### config.mk
export PLATFORM = ihp-sg13g2
export DESIGN_NAME = hazard_forward_ctrl_flat
export DESIGN_NICKNAME = d
export VERILOG_FILES = /design/src/rtl/hazard_forward_ctrl_pkg.sv /design/src/rtl/hazard_forward_ctrl_if.sv /design/src/rtl/hazard_forward_ctrl_fwd_sel_gen.sv /design/src/rtl/hazard_forward_ctrl.sv /design/src/flat_wrapper.sv
export SDC_FILE = /design/constraint.sdc
export NUM_CORES = 1
export LEC_CHECK = 0
export BUFFER_PORTS_ARGS = -buffer_cell sg13g2_buf_2
export CAP_MARGIN = 10
export CORE_AREA = 22 22 115 118
export CTS_CLUSTER_DIAMETER = 30
export CTS_CLUSTER_SIZE = 4
export DETAILED_ROUTE_END_ITERATION = 12
export DIE_AREA = 0 0 137 140
export HOLD_SLACK_MARGIN = 0.08
export PLACE_DENSITY = 0.75
export SLEW_MARGIN = 10
export SYNTH_ARGS = -nofsm -noshare
export SYNTH_HDL_FRONTEND = slang
export SYNTH_SLANG_ARGS = --single-unit
### constraint.sdc
create_clock -name clk -period 1.3 [get_ports clk]
set_clock_uncertainty 0.15 [all_clocks]
set_input_delay 0.13 -clock clk [delete_from_list [all_inputs] [get_ports clk]]
set_output_delay 0.13 -clock clk [all_outputs]
set_load 0.005 [all_outputs]
### src/rtl/hazard_forward_ctrl_pkg.sv
// Shared constants for the EX-stage forwarding / load-use hazard controller.
// Holds forwarding-select encodings, shadow-stage indices and the stage record width.
package hazard_forward_ctrl_pkg;

    localparam int REG_AW_DEF = 5;

    localparam logic [1:0] FWD_RF    = 2'b00;
    localparam logic [1:0] FWD_EXMEM = 2'b01;
    localparam logic [1:0] FWD_MEMWB = 2'b10;
    localparam logic [1:0] FWD_WB1   = 2'b11;

    localparam int ST_EX   = 0;
    localparam int ST_MEM  = 1;
    localparam int ST_WB   = 2;
    localparam int ST_WB1  = 3;
    localparam int N_STAGE = 4;

    // {valid, wr_en, wr_reg, is_load}
    function automatic int stage_w(input int aw);
        return aw + 3;
    endfunction

    localparam int STAGE_W = stage_w(REG_AW_DEF);

endpackage

### src/rtl/hazard_forward_ctrl_if.sv
// ID-side bundle into the hazard/forwarding controller and its EX-side select outputs.
// master = pipeline ID stage, slave = hazard_forward_ctrl.
interface hazard_forward_ctrl_if
    import hazard_forward_ctrl_pkg::*;
#(
    parameter int REG_AW   = REG_AW_DEF,
    parameter int STALL_CW = 16
);
    logic                id_valid;
    logic [REG_AW-1:0]   id_rs;
    logic [REG_AW-1:0]   id_rt;
    logic                id_use_rs;
    logic                id_use_rt;
    logic                id_wr_en;
    logic [REG_AW-1:0]   id_wr_reg;
    logic                id_is_load;
    logic                flush;
    logic [1:0]          fwd_a_sel;
    logic [1:0]          fwd_b_sel;
    logic                stall;
    logic [STALL_CW-1:0] stall_count;

    modport master (
        output id_valid, id_rs, id_rt, id_use_rs, id_use_rt,
               id_wr_en, id_wr_reg, id_is_load, flush,
        input  fwd_a_sel, fwd_b_sel, stall, stall_count
    );

    modport slave (
        input  id_valid, id_rs, id_rt, id_use_rs, id_use_rt,
               id_wr_en, id_wr_reg, id_is_load, flush,
        output fwd_a_sel, fwd_b_sel, stall, stall_count
    );
endinterface

### src/rtl/hazard_forward_ctrl_fwd_sel_gen.sv
// Priority encoder for one source operand: youngest matching producer wins.
// A load still in EX cannot forward yet, so it falls through to older stages.
module fwd_sel_gen
    import hazard_forward_ctrl_pkg::*;
#(
    parameter int REG_AW = REG_AW_DEF
) (
    input  logic [REG_AW-1:0] src_i,
    input  logic              use_i,
    input  logic              ex_wr_i,
    input  logic [REG_AW-1:0] ex_reg_i,
    input  logic              ex_load_i,
    input  logic              mem_wr_i,
    input  logic [REG_AW-1:0] mem_reg_i,
    input  logic              wb_wr_i,
    input  logic [REG_AW-1:0] wb_reg_i,
    output logic [1:0]        sel_o
);
    logic src_live;
    logic hit_ex;
    logic hit_mem;
    logic hit_wb;

    assign src_live = use_i && (src_i != '0);
    assign hit_ex   = src_live && ex_wr_i  && (ex_reg_i  == src_i) && !ex_load_i;
    assign hit_mem  = src_live && mem_wr_i && (mem_reg_i == src_i);
    assign hit_wb   = src_live && wb_wr_i  && (wb_reg_i  == src_i);

    always_comb begin
        sel_o = FWD_RF;
        if (hit_ex) begin
            sel_o = FWD_EXMEM;
        end else if (hit_mem) begin
            sel_o = FWD_MEMWB;
        end else if (hit_wb) begin
            sel_o = FWD_WB1;
        end
    end
endmodule

### src/rtl/hazard_forward_ctrl.sv
// Forwarding-select generation and load-use stall for the EX operand muxes.
// Keeps a shadow EX/MEM/WB/WB1 pipeline of destination registers; selects are registered.
module hazard_forward_ctrl
    import hazard_forward_ctrl_pkg::*;
#(
    parameter int REG_AW   = REG_AW_DEF,
    parameter int STALL_CW = 16
) (
    input  logic                 clk,
    input  logic                 rst_n,
    hazard_forward_ctrl_if.slave bus
);
    typedef struct packed {
        logic              valid;
        logic              wr_en;
        logic [REG_AW-1:0] wr_reg;
        logic              is_load;
    } stage_t;

    stage_t              stg_q [N_STAGE];
    stage_t              stg_d [N_STAGE];
    logic [1:0]          sel_a_q, sel_a_d;
    logic [1:0]          sel_b_q, sel_b_d;
    logic [STALL_CW-1:0] cnt_q, cnt_d;
    logic [1:0]          sel_a_c, sel_b_c;
    logic                ex_load_wr;
    logic                stall_c;
    logic                take_id;

    fwd_sel_gen #(.REG_AW(REG_AW)) u_sel_a (
        .src_i     (bus.id_rs),
        .use_i     (bus.id_use_rs),
        .ex_wr_i   (stg_q[ST_EX].valid && stg_q[ST_EX].wr_en),
        .ex_reg_i  (stg_q[ST_EX].wr_reg),
        .ex_load_i (stg_q[ST_EX].is_load),
        .mem_wr_i  (stg_q[ST_MEM].valid && stg_q[ST_MEM].wr_en),
        .mem_reg_i (stg_q[ST_MEM].wr_reg),
        .wb_wr_i   (stg_q[ST_WB].valid && stg_q[ST_WB].wr_en),
        .wb_reg_i  (stg_q[ST_WB].wr_reg),
        .sel_o     (sel_a_c)
    );

    fwd_sel_gen #(.REG_AW(REG_AW)) u_sel_b (
        .src_i     (bus.id_rt),
        .use_i     (bus.id_use_rt),
        .ex_wr_i   (stg_q[ST_EX].valid && stg_q[ST_EX].wr_en),
        .ex_reg_i  (stg_q[ST_EX].wr_reg),
        .ex_load_i (stg_q[ST_EX].is_load),
        .mem_wr_i  (stg_q[ST_MEM].valid && stg_q[ST_MEM].wr_en),
        .mem_reg_i (stg_q[ST_MEM].wr_reg),
        .wb_wr_i   (stg_q[ST_WB].valid && stg_q[ST_WB].wr_en),
        .wb_reg_i  (stg_q[ST_WB].wr_reg),
        .sel_o     (sel_b_c)
    );

    assign ex_load_wr = stg_q[ST_EX].valid && stg_q[ST_EX].is_load &&
                        stg_q[ST_EX].wr_en && (stg_q[ST_EX].wr_reg != '0);

    assign stall_c = bus.id_valid && ex_load_wr &&
                     ((bus.id_use_rs && (bus.id_rs == stg_q[ST_EX].wr_reg)) ||
                      (bus.id_use_rt && (bus.id_rt == stg_q[ST_EX].wr_reg)));

    // Flush wins over stall, but the stall is still reported and counted.
    assign take_id = bus.id_valid && !stall_c && !bus.flush;

    always_comb begin
        stg_d[ST_EX]  = '0;
        stg_d[ST_MEM] = stg_q[ST_EX];
        stg_d[ST_WB]  = stg_q[ST_MEM];
        stg_d[ST_WB1] = stg_q[ST_WB];
        sel_a_d       = FWD_RF;
        sel_b_d       = FWD_RF;
        cnt_d         = cnt_q;
        if (take_id) begin
            stg_d[ST_EX] = '{valid: 1'b1, wr_en: bus.id_wr_en,
                             wr_reg: bus.id_wr_reg, is_load: bus.id_is_load};
            sel_a_d      = sel_a_c;
            sel_b_d      = sel_b_c;
        end
        if (stall_c && (cnt_q != '1)) begin
            cnt_d = cnt_q + 1'b1;
        end
    end

    always_ff @(posedge clk or negedge rst_n) begin
        if (!rst_n) begin
            for (int i = 0; i < N_STAGE; i++) begin
                stg_q[i] <= '0;
            end
            sel_a_q <= FWD_RF;
            sel_b_q <= FWD_RF;
            cnt_q   <= '0;
        end else begin
            for (int i = 0; i < N_STAGE; i++) begin
                stg_q[i] <= stg_d[i];
            end
            sel_a_q <= sel_a_d;
            sel_b_q <= sel_b_d;
            cnt_q   <= cnt_d;
        end
    end

    assign bus.fwd_a_sel   = sel_a_q;
    assign bus.fwd_b_sel   = sel_b_q;
    assign bus.stall       = stall_c;
    assign bus.stall_count = cnt_q;
endmodule

### src/flat_wrapper.sv
// flat-port wrapper written by rule: the top's interface ports become plain ports
module hazard_forward_ctrl_flat import hazard_forward_ctrl_pkg::*;
#(
    parameter int REG_AW   = REG_AW_DEF,
    parameter int STALL_CW = 16
)
  (clk, rst_n, bus_id_valid, bus_id_rs, bus_id_rt, bus_id_use_rs, bus_id_use_rt, bus_id_wr_en, bus_id_wr_reg, bus_id_is_load, bus_flush, bus_fwd_a_sel, bus_fwd_b_sel, bus_stall, bus_stall_count);
  hazard_forward_ctrl_if #(.REG_AW(REG_AW), .STALL_CW(STALL_CW)) bus_i ();
  input  logic clk;
  input  logic rst_n;
  input wire logic [$bits(bus_i.id_valid)-1:0] bus_id_valid;
  input wire logic [$bits(bus_i.id_rs)-1:0] bus_id_rs;
  input wire logic [$bits(bus_i.id_rt)-1:0] bus_id_rt;
  input wire logic [$bits(bus_i.id_use_rs)-1:0] bus_id_use_rs;
  input wire logic [$bits(bus_i.id_use_rt)-1:0] bus_id_use_rt;
  input wire logic [$bits(bus_i.id_wr_en)-1:0] bus_id_wr_en;
  input wire logic [$bits(bus_i.id_wr_reg)-1:0] bus_id_wr_reg;
  input wire logic [$bits(bus_i.id_is_load)-1:0] bus_id_is_load;
  input wire logic [$bits(bus_i.flush)-1:0] bus_flush;
  output wire logic [$bits(bus_i.fwd_a_sel)-1:0] bus_fwd_a_sel;
  output wire logic [$bits(bus_i.fwd_b_sel)-1:0] bus_fwd_b_sel;
  output wire logic [$bits(bus_i.stall)-1:0] bus_stall;
  output wire logic [$bits(bus_i.stall_count)-1:0] bus_stall_count;
  assign bus_i.id_valid = bus_id_valid;
  assign bus_i.id_rs = bus_id_rs;
  assign bus_i.id_rt = bus_id_rt;
  assign bus_i.id_use_rs = bus_id_use_rs;
  assign bus_i.id_use_rt = bus_id_use_rt;
  assign bus_i.id_wr_en = bus_id_wr_en;
  assign bus_i.id_wr_reg = bus_id_wr_reg;
  assign bus_i.id_is_load = bus_id_is_load;
  assign bus_i.flush = bus_flush;
  assign bus_fwd_a_sel = bus_i.fwd_a_sel;
  assign bus_fwd_b_sel = bus_i.fwd_b_sel;
  assign bus_stall = bus_i.stall;
  assign bus_stall_count = bus_i.stall_count;
  hazard_forward_ctrl #(.REG_AW(REG_AW), .STALL_CW(STALL_CW)) u_core (.clk(clk), .rst_n(rst_n), .bus(bus_i));
endmodule
# Word level (Yosys, flattened, before mapping)
# Index checks and enable logic that the tools add are counted.
# word_totals
register_bits	42
inputBits	23
output_inout_bits	21
elab_cells	68
# classes
addsub	1
eq_ne	9
n_mux	9
n_reduce_logical	36
# op_table
cell	n
$eq A5 B5 Y1	8
$logic_and A1 B1 Y1	29
$add A16 B1 Y16 const B	1
$mux W2	8
$ne A16 B16 Y1 const B	1
$reduce_bool A5 Y1	3
$mux W8	1
$logic_not A1 Y1	3
$logic_or A1 B1 Y1	1

# Logic depth before layout (Yosys ltp)
# Gate-level depths: netlist of the first run.
# depth
word_depth	9
depth_mapped	7
depth_no_buf	5

# By module
# Synthesis of the first run repeated with hierarchy kept, for this count alone.
# hier_totals
cells_unflattened	208
hier_area_um2	4036.9
# modules_own_cells
mod	n_inst	cells_each	area_each_um2	seq_area_each_um2
hazard_forward_ctrl	1	148	3198.7	2057.5
fwd_sel_gen	2	30	419.1	0.0

# Least setup slack after synthesis of the first run
# Ideal clock, no wire load.
# synth_timing
kind	register to register
from	register u_core.cnt_q[4] (netlist: u_core.bus.stall_count[4])
to	register u_core.cnt_q[14] (netlist: u_core.bus.stall_count[14])
setup_ns	0.122
arrival_time_ns	0.988
required_ns	1.028
setup_slack_ns	0.040
stages_incl_launch_ff	6
path_buffers	0
synth_period_minus_slack_ns	1.260
cell_sequence	dfrbpq_1 > nand3_1 > nor3_2 > nand2_2 > nor4_1 > mux2_1
# synth_via
elab_chain_len	2
elab_cells_between_ends	3
classes_between	add/sub (1); eq/ne (1); reduce/logical (1)
# synth_rtl
item	line_no	source
from (decl)	hazard_forward_ctrl.sv:24	logic [STALL_CW-1:0] cnt_q, cnt_d;
from (signal assigned)	hazard_forward_ctrl.sv:99	cnt_q <= cnt_d;
branches (longest 2 deep; another with $add A16 B1 Y16)	--	
# Several ways; the timed one is not identified.
# A chain may end at the register's enable or synchronous reset.

# Final worst setup path of the first run
# layout_timing
from	register u_core.stg_q, in the netlist u_core.stg_d[18]
to	register u_core.cnt_q[4] (netlist: u_core.bus.stall_count[4])
# layout_via
elab_chain_len	5
elab_cells_between_ends	10
classes_between	eq/ne (2); reduce/logical (8)
# layout_rtl
item	line_no	source
from (decl)	hazard_forward_ctrl.sv:20	stage_t stg_q [N_STAGE];
from (signal, indexed assignment)	hazard_forward_ctrl.sv:95	stg_q[i] <= stg_d[i];
$eq A5 B5 Y1 (tied with other cells)	hazard_forward_ctrl.sv:60	((bus.id_use_rs && (bus.id_rs == stg_q[ST_EX].wr_reg)) ||
$logic_and A1 B1 Y1, on equally long branches	hazard_forward_ctrl.sv:60, hazard_forward_ctrl.sv:57, hazard_forward_ctrl.sv:61	
$logic_or A1 B1 Y1 or $logic_and A1 B1 Y1 (tied branches)	hazard_forward_ctrl.sv:60, hazard_forward_ctrl.sv:59	
$logic_and A1 B1 Y1 *	hazard_forward_ctrl.sv:59	assign stall_c = bus.id_valid && ex_load_wr &&
$logic_and A1 B1 Y1 *	hazard_forward_ctrl.sv:80	if (stall_c && (cnt_q != '1)) begin
# Mark *: on every way between the ends. The rest lies on a longest branch, timed or not.

==> out/results.txt, run 1 <==
Status -> complete, but fails checks
Failing checks -> setup timing
Hold Crit Start -> u_core.stg_d[23]
Die Width -> 137 um
Distinct cell type count after synthesis -> 30
RSZ-0062 raised after global routing -> yes
Row count -> 25
Vias in the first global route -> 1963
Root buffer cell -> buf_4
Final hold vios -> 0
Top cells by count, synth -> dfrbpq_1, xor2_1, xnor2_1
Setup TNS -> -2.18 ns
Pins Over Slew Limit -> 0
Initial core utilization -> 42.7%
Slew HR -> 90.8%
Synthesized area -> 3740 um2
Core Util, Final -> 59.9%
Mean Syn Cell Area -> 19.5 um2
Syn Nets -> 215
I/O pins -> 44
Critical path type -> reg2reg
Hold slack final -> 0.0857 ns
Crit path required time -> 1.25 ns
Placed Area -> 4440 um2
Max stage delay on crit path -> 0.23 ns
Max cap viols -> 0
Power Dens Cells -> 482 nW/um2
Share of cells above drive strength 1 -> 32.8%
Die area -> 19200 um2
NumNets Final -> 345
Fin worst setup slack -> -0.123 ns
Die Ht -> 140 um
Routed via count -> 1783
First-pass GRT wire length -> 12900 um
Synth area leaders -> dfrbpq_1, xor2_1, xnor2_1
Worst-path clk slew -> 0.05 ns
Iter 0 DRT Violations -> 128
Port bufs -> 43
CP Launch Type -> flip-flop
Hold Crit Class -> reg2reg
Max-fanout violation count -> 0
CP startpoint -> u_core.stg_d[18]
Min cycle time layout -> 1.42 ns
CP max stage cell -> a21o_2
Worst slack, placed -> -0.100 ns
Worst VDD drop -> 0.00527 V
Tot Pwr -> 2.53 mW
Arr. time, crit path -> 1.37 ns
Register bit total from synthesis -> 42
GRT Total Usage -> 5.96%
P_leak -> 259 nW
Most used DFF post-synth -> dfrbpq_1
Total grt overflow -> 0
Via density -> 5.47
Worst-Margin Slew -> 0.231 ns
Synth-to-Final Area Change -> 40.3%
Yosys warning count -> 1
Tap cell count -> 0
GPL Wtd Cong -> 0.490
Antenna viol nets, final -> 0
Maximum clock insertion buffer count -> 2
Register area share after synthesis -> 55.1%
DP Cell Count -> 275
Initial antenna violation count -> 0
DRC violations left -> 0
Final wirelength -> 7890 um
Post-synth top area share -> 55.1%
Ant diodes -> 0
Flip-flop and latch area -> 2070 um2
CP Cell Sequence -> buf_1, or4_1, o21ai_1, a21o_2, buf_8, nor4_2, xor2_1
Largest net degree at the start of global routing -> 9
Fill count -> 431
Dpl hpwl -> 5600 um
Synth area leader -> dfrbpq_1
Post-Layout Cell Count -> 326
Multi-input logic area -> 1660 um2
Core ar. -> 8750 um2
Final setup fails -> 29
Worst-skew pair later-pin latency -> 0.22 ns
Syn Inst Count -> 192
Clock sink count -> 42
Drt pass-1 iters -> 4
Final Cell Area -> 5240 um2
R2r startpoint -> u_core.stg_d[18]
Num CTS Buffers -> 9
Fin crit share -> 109%
Max Freq -> 0.703 GHz
Crit end category -> flip-flop
CTS tree -> done
H-tree level count -> 3
Critical path peak fanout -> 6
Drt wl/cell -> 24.2 um
Count leader, synth -> dfrbpq_1
## area by class of cell
cell class              instances  area share, %
clock buffers                   9           2.49
clock inverters                 6          0.623
inverters                      15           1.59
multi-input cells             130           31.8
flip-flops and latches         42           39.4
repair buffers                124           24.1
## where the power goes
group / total (mW) / switching (mW) / internal (mW)
Clock: 0.556 / 0.288 / 0.268
Combinational: 0.202 / 0.0937 / 0.108
Sequential: 1.77 / 0.0130 / 1.76
## critical path: cells and delay by family (launching register included)
family,cells,cell delay [ns]
compound gates,2,0.35
xor+xnor,1,0.15
buf+inv,2,0.17
flops,1,0.21
simple gates,2,0.25
## registers in the layout, indices dropped and copies added (netlist names)
name,count
u_core.bus.fwd_a_sel,2
u_core.bus.stall_count,16
u_core.stg_d,22
u_core.bus.fwd_b_sel,2
## what timing repair did
item	CTS	global route
pin swaps	13	19
resized for setup	24	20
hold buffers	13	0
setup buffers	19	12
endpoints found under the setup margin	22	29
endpoints found under the hold margin	23	0
## placed cells by master, fill, tap and decap left out, types with 2 or more instances in the layout
cell           instances
nor3_1                 5
nor2_1                 6
nand2_1                8
buf_1                 50
xor2_1                24
nor4_2                10
o21ai_1                4
nand3_1                5
buf_8                  6
dfrbpq_1              37
dfrbpq_2               5
buf_4                 11
nand4_1                6
xnor2_1               20
nor2_2                 9
buf_2                 52
a21oi_1                3
or4_1                  2
nand2_2                2
nor4_1                 5
nor3_2                 8
nand2b_1               3
dlygate4sd3_1         13
inv_1                 20
## kinds of logic after synthesis
kind of cell | count (synthesis) | synth area share, %
DFF | 42 | 55.1
and+or+nand+nor | 75 | 20.5
xor gates and xnor gates | 44 | 17.1
muxes | 1 | 0.486
buffers and inverters | 20 | 4.08
AOI/OAI and AO/OA | 10 | 2.72
## routing by layer
| metal | track usage (%) | up-vias | wire length (um) |
|---|---|---|---|
| Metal2 | 17.9 | 796 | 4940 |
| Metal3 | 7.45 | 38 | 2730 |
| Metal5 | 0 | - | 0 |
| Metal4 | 0 | 0 | 224 |
| Metal1 | - | 949 | - |
## worst paths after layout
kind,endpoint,slack (ns),cells after the start
min in group asynchronous,u_core.bus.stall_count[12],0.35,2
worst min register to register,u_core.stg_d[15],0.09,0
worst min-delay path,u_core.stg_d[15],0.09,0
worst max-delay path,u_core.bus.stall_count[4],-0.12,7
max in group asynchronous,u_core.stg_d[23],0.27,4
worst max register to register,u_core.bus.stall_count[4],-0.12,7
(Power assumes the default switching activity.)
==> run 2, diff against run 1 <==
--- a/config.mk
+++ b/config.mk
@@ -8,12 +8,14 @@
 export BUFFER_PORTS_ARGS = -buffer_cell sg13g2_buf_2
 export CAP_MARGIN = 10
 export CORE_AREA = 22 22 115 118
+export CTS_BUF_LIST = sg13g2_buf_16
 export CTS_CLUSTER_DIAMETER = 30
 export CTS_CLUSTER_SIZE = 4
 export DETAILED_ROUTE_END_ITERATION = 12
 export DIE_AREA = 0 0 137 140
 export HOLD_SLACK_MARGIN = 0.08
 export PLACE_DENSITY = 0.75
+export REMOVE_ABC_BUFFERS = 1
 export SLEW_MARGIN = 10
 export SYNTH_ARGS = -nofsm -noshare
 export SYNTH_HDL_FRONTEND = slang
==> run 2 against run 1 <==
  * The flow still finishes with violations (setup timing)
  * Wire length is 4.1% lower
  * Count of clock-buffer cells in the layout unchanged
  * Global-route usage is 0.63 points lower
  * First-iteration DRC count shrank 7.8%
  * Hold slack lost 0.0032 ns
  * Core utilization grew 0.39 points
  * Sequential share of layout area down 0.29 points
  * Setup slack better by 0.067 ns
  * Combinational power decreased by 12%
  * Sequential power about the same
  * Flip-flop and latch count did not move
  * Largest cell class unchanged
==> out/results.txt, run 2 (synthesis results as in run 1) <==
P_leak -> 259 nW
Num CTS Buffers -> 9
Row count -> 25
Cell internal pwr -> 2.88 mW
Power Dens Cells -> 642 nW/um2
Worst VDD drop -> 0.00388 V
DRC violations left -> 0
Via density -> 5.49
Final wirelength -> 7570 um
Min cycle time layout -> 1.36 ns
Worst-path clk slew -> 0.02 ns
Synth-to-Final Area Change -> 41.2%
Fin crit share -> 104%
Crit end category -> flip-flop
Fin worst setup slack -> -0.0565 ns
Arr. time, crit path -> 1.25 ns
Total grt overflow -> 0
Critical path peak fanout -> 6
Vias in the first global route -> 1732
Multi-input logic area -> 1660 um2
NumNets Final -> 326
Crit path required time -> 1.19 ns
Failing checks -> setup timing
RSZ-0062 raised after global routing -> yes
Status -> complete, but fails checks
Initial antenna violation count -> 0
Share of cells above drive strength 1 -> 34.5%
Worst slack, placed -> -0.0907 ns
H-tree level count -> 3
Pins Over Slew Limit -> 0
Net Sw Power -> 0.509 mW
Die Ht -> 140 um
Critical path type -> reg2reg
Tap cell count -> 0
Initial core utilization -> 42.7%
Routed via count -> 1685
Most frequent cells in the layout -> buf_2, dfrbpq_1, buf_1, xor2_1
Drt pass-1 iters -> 4
Final setup fails -> 17
Flip-flop and latch area -> 2060 um2
Dpl hpwl -> 5500 um
Comb power frac -> 5.2%
Hold Crit Class -> reg2reg
Clock sink count -> 42
Most common cell after layout, fill and taps aside -> buf_2
CTS tree -> done
First-pass GRT wire length -> 11300 um
Die Width -> 137 um
Root buffer cell -> buf_16
Maximum clock insertion buffer count -> 2
GPL Wtd Cong -> 0.495
Tot Pwr -> 3.38 mW
Sequential power share -> 52.5%
Fill count -> 434
Largest net degree at the start of global routing -> 9
Slew HR -> 91.7%
Worst-Margin Slew -> 0.208 ns
I/O pins -> 44
Clock group share of total power -> 42.2%
Max reg flops -> 22
Worst-skew pair later-pin latency -> 0.16 ns
Die area -> 19200 um2
Iter 0 DRT Violations -> 118
Metal4 routed WL -> 176 um
Metal2 wire length -> 4740 um
Core Util, Final -> 60.2%
Max cap viols -> 0
Port bufs -> 43
Max-fanout violation count -> 0
Drt wl/cell -> 24.6 um
Metal3 WL post-DR -> 2650 um
Core ar. -> 8750 um2
Ant diodes -> 0
GRT Total Usage -> 5.32%
CP Launch Type -> flip-flop
Sw Share -> 15.0%
Final hold vios -> 0
Max Freq -> 0.737 GHz
Antenna viol nets, final -> 0
## run 2: path summary, 6_finish.rpt
kind,startpoint,end,slack (ns),depth (start not counted)
max,u_core.bus.stall_count[5],u_core.bus.stall_count[15],-0.06,6
min,u_core.stg_d[11],u_core.stg_d[3],0.08,0
max reg2reg,u_core.bus.stall_count[5],u_core.bus.stall_count[15],-0.06,6
min reg2reg,u_core.stg_d[11],u_core.stg_d[3],0.08,0
max in group asynchronous,rst_n,u_core.bus.fwd_a_sel[1],0.22,4
min in group asynchronous,rst_n,u_core.bus.stall_count[0],0.44,2
## run 2: power groups by stage
stage / logic, mW / registers [mW] / clock network, mW
2_1_floorplan: 0.0606 / 1.79 / 0
3_3_place_gp: 0.144 / 1.79 / 0
3_5_place_dp: 0.146 / 1.79 / 0
4_1_cts: 0.168 / 1.78 / 1.45
5_1_grt: 0.193 / 1.78 / 1.50
6_report: 0.178 / 1.78 / 1.43
## run 2: cell type report
type | count | area share, %
clock buffer | 9 | 7.74
clock inverter | 6 | 0.619
inverter | 15 | 1.58
multi-input combinational | 130 | 31.4
sequential | 42 | 39.1
timing repair buffer | 105 | 19.5
## run 2: worst max-delay path, cell delays in order, from the launching register on
cell and delay (ns):
dfrbpq_1 0.20, nand3_1 0.16, nor3_2 0.17, nand2_2 0.10, buf_2 0.13, nor4_1 0.21, or2_1 0.12
## run 2: metrics by stage
stage,area (um2),instances,setup TNS (ns),hold WS (ns)
finish,5270,307,-0.381,0.0825
CTS,5160,306,-0.368,0.0809
floorplan,3670,187,-4.42,0.0431
global placement,4400,274,-0.658,0.0459
detailed placement,4400,274,-1.04,0.0473
global route,5270,307,-2.14,0.0895
## run 2: what timing repair did
action | CTS | global route
setup buffers | 6 | 1
hold buffers | 11 | 0
hold endpoints to repair | 13 | 0
pin swaps | 6 | 7
endpoints found under the setup margin | 26 | 29
gates resized for setup | 18 | 22
## run 2: per-layer routing
metal / track usage (%) / vias to the layer above / share of wire (%)
Metal3: 6.77 / 25 / 35
Metal4: 0 / 0 / 2.3
Metal2: 15.8 / 749 / 63
Metal5: 0 / - / 0
Metal1: - / 911 / -
==> run 3, diff against run 2 <==
--- a/config.mk
+++ b/config.mk
@@ -14,7 +14,7 @@
 export DETAILED_ROUTE_END_ITERATION = 12
 export DIE_AREA = 0 0 137 140
 export HOLD_SLACK_MARGIN = 0.08
-export PLACE_DENSITY = 0.75
+export PLACE_DENSITY = 0.69
 export REMOVE_ABC_BUFFERS = 1
 export SLEW_MARGIN = 10
 export SYNTH_ARGS = -nofsm -noshare
==> run 3 against run 2 <==
  * The flow still finishes with violations (setup timing)
  * Sequential power hardly changed
  * Core utilization is 0.60 points higher
  * Cell area is 1.0% higher
  * Clock power hardly changed
  * Setup slack better by 0.054 ns
  * Wire length is 5.0% lower
  * Maximum frequency is 4.1% higher
  * Critical path depth is 1 higher
==> out/results.txt, run 3 (synthesis results as in run 1) <==
Status -> complete, but fails checks
Failing checks -> setup timing
Initial antenna violation count -> 0
CP Launch Type -> flip-flop
Total grt overflow -> 0
Max Freq -> 0.768 GHz
Critical Path Stages -> 7
R2r startpoint -> u_core.stg_d[21]
Largest net degree at the start of global routing -> 9
Worst reg2reg setup slack -> -0.003 ns
Min cycle time layout -> 1.30 ns
CP Buf/Inv Count -> 2
Drt pass-1 iters -> 4
Routed via count -> 1663
Hold Crit Class -> reg2reg
Drt wl/cell -> 23.3 um
Core Util, Final -> 60.8%
Ant diodes -> 0
Sw Share -> 15.1%
Power Dens Cells -> 637 nW/um2
Multi-input logic area -> 1670 um2
Tot Pwr -> 3.39 mW
Slew HR -> 91.2%
Fin crit share -> 100%
Fin worst setup slack -> -0.00274 ns
Pins Over Slew Limit -> 0
CP Cell Sequence -> xor2_1, nor3_2, a22oi_1, buf_8, buf_1, nor4_2, mux2_1
Flip-flop and latch area -> 2070 um2
Critical path type -> reg2reg
Worst-path clk slew -> 0.02 ns
Core ar. -> 8750 um2
Worst-skew pair later-pin latency -> 0.16 ns
Die Ht -> 140 um
P_leak -> 256 nW
Synth-to-Final Area Change -> 42.6%
Tap cell count -> 0
GPL Wtd Cong -> 0.496
Sequential power share -> 52.4%
Final hold vios -> 0
RSZ-0062 raised after global routing -> yes
Root buffer cell -> buf_16
DRC violations left -> 0
Clock sink count -> 42
Hold slack final -> 0.0805 ns
Worst slack, placed -> -0.0633 ns
Die Width -> 137 um
Vias in the first global route -> 1722
Placed Area -> 4440 um2
NumNets Final -> 327
Num CTS Buffers -> 9
Crit end category -> flip-flop
CP startpoint -> u_core.stg_d[21]
CTS tree -> done
Critical path peak fanout -> 7
Maximum clock insertion buffer count -> 2
Most common cell after layout, fill and taps aside -> buf_2
Crit path required time -> 1.19 ns
Cell internal pwr -> 2.88 mW
Hold Crit Start -> u_core.stg_d[11]
First-pass GRT wire length -> 11500 um
Initial core utilization -> 42.7%
CP max stage cell -> dfrbpq_2
Port bufs -> 43
Row count -> 25
DP Cell Count -> 274
Max reg flops -> 22
Worst hold path depth -> 0
Max cap viols -> 0
Fill count -> 432
Setup TNS -> -0.00274 ns
Worst VDD drop -> 0.00558 V
Delay-heaviest family, CP -> simple AND/OR/NAND/NOR gates
Final wirelength -> 7190 um
Net Sw Power -> 0.513 mW
Worst-Margin Slew -> 0.220 ns
Dpl hpwl -> 5460 um
Final Cell Area -> 5330 um2
Clock group share of total power -> 42.2%
Post-Layout Cell Count -> 308
Worst r2r path cells -> 7
Via density -> 5.40
Share of cells above drive strength 1 -> 33.4%
Die area -> 19200 um2
H-tree level count -> 3
Comb power frac -> 5.4%
Max-fanout violation count -> 0
Max stage delay on crit path -> 0.20 ns
Final setup fails -> 1
Antenna viol nets, final -> 0
I/O pins -> 44
Most frequent cells in the layout -> buf_2, buf_1, dfrbpq_1, xor2_1
GRT Total Usage -> 5.39%
Arr. time, crit path -> 1.20 ns
Iter 0 DRT Violations -> 86
run 3: cell types whose count changed in the layout (fill, tap and decap cells not counted), moves of 2 or more:
| cell | before | now |
|---|---|---|
| nor4_2 | 8 | 10 |
| buf_4 | 5 | 2 |
| buf_1 | 33 | 39 |
| buf_2 | 54 | 48 |
| nor4_1 | 7 | 5 |
| buf_8 | 2 | 5 |
run 3: area by class of cell:
cell class                 count  share of cell area (%)
sequential                    42                    38.8
clock buffer                   9                    7.66
timing repair buffer         106                    19.9
inverter                      15                    1.57
clock inverter                 6                   0.613
multi-input combinational    130                    31.4
run 3: worst reg2reg max path: stages (launching register included):
cell and delay, ns:
dfrbpq_2 0.20, xor2_1 0.12, nor3_2 0.13, a22oi_1 0.13, buf_8 0.12, buf_1 0.07
nor4_2 0.10, mux2_1 0.18
run 3: what timing repair did:
item | CTS | global route
pin swaps | 7 | 26
endpoints found under the hold margin | 14 | 0
hold buffers | 12 | 0
gates resized for setup | 17 | 21
setup buffers | 6 | 4
setup endpoints to repair | 22 | 29
run 3: power groups by stage:
stage | logic (mW) | registers [mW] | clock network [mW]
after floorplan | 0.0606 | 1.79 | 0
after global placement | 0.146 | 1.79 | 0
after detailed placement | 0.147 | 1.79 | 0
after CTS | 0.176 | 1.78 | 1.45
after global routing | 0.199 | 1.78 | 1.50
final | 0.183 | 1.78 | 1.43
run 3: metal layers:
metal   vias up  wire length [um]  global-route usage [%]  part of all wire, %
Metal5        -                 0                       0                    0
Metal1      918                 -                       -                    -
Metal3       19              2680                    7.18                   37
Metal4        0               102                       0                  1.4
Metal2      726              4400                    15.6                   61
run 3: final timing paths:
check | end
max | u_core.bus.stall_count[14]
min | u_core.stg_d[3]
max reg2reg | u_core.bus.stall_count[14]
min reg2reg | u_core.stg_d[3]
max in group asynchronous | u_core.stg_d[4]
min in group asynchronous | u_core.bus.stall_count[15]
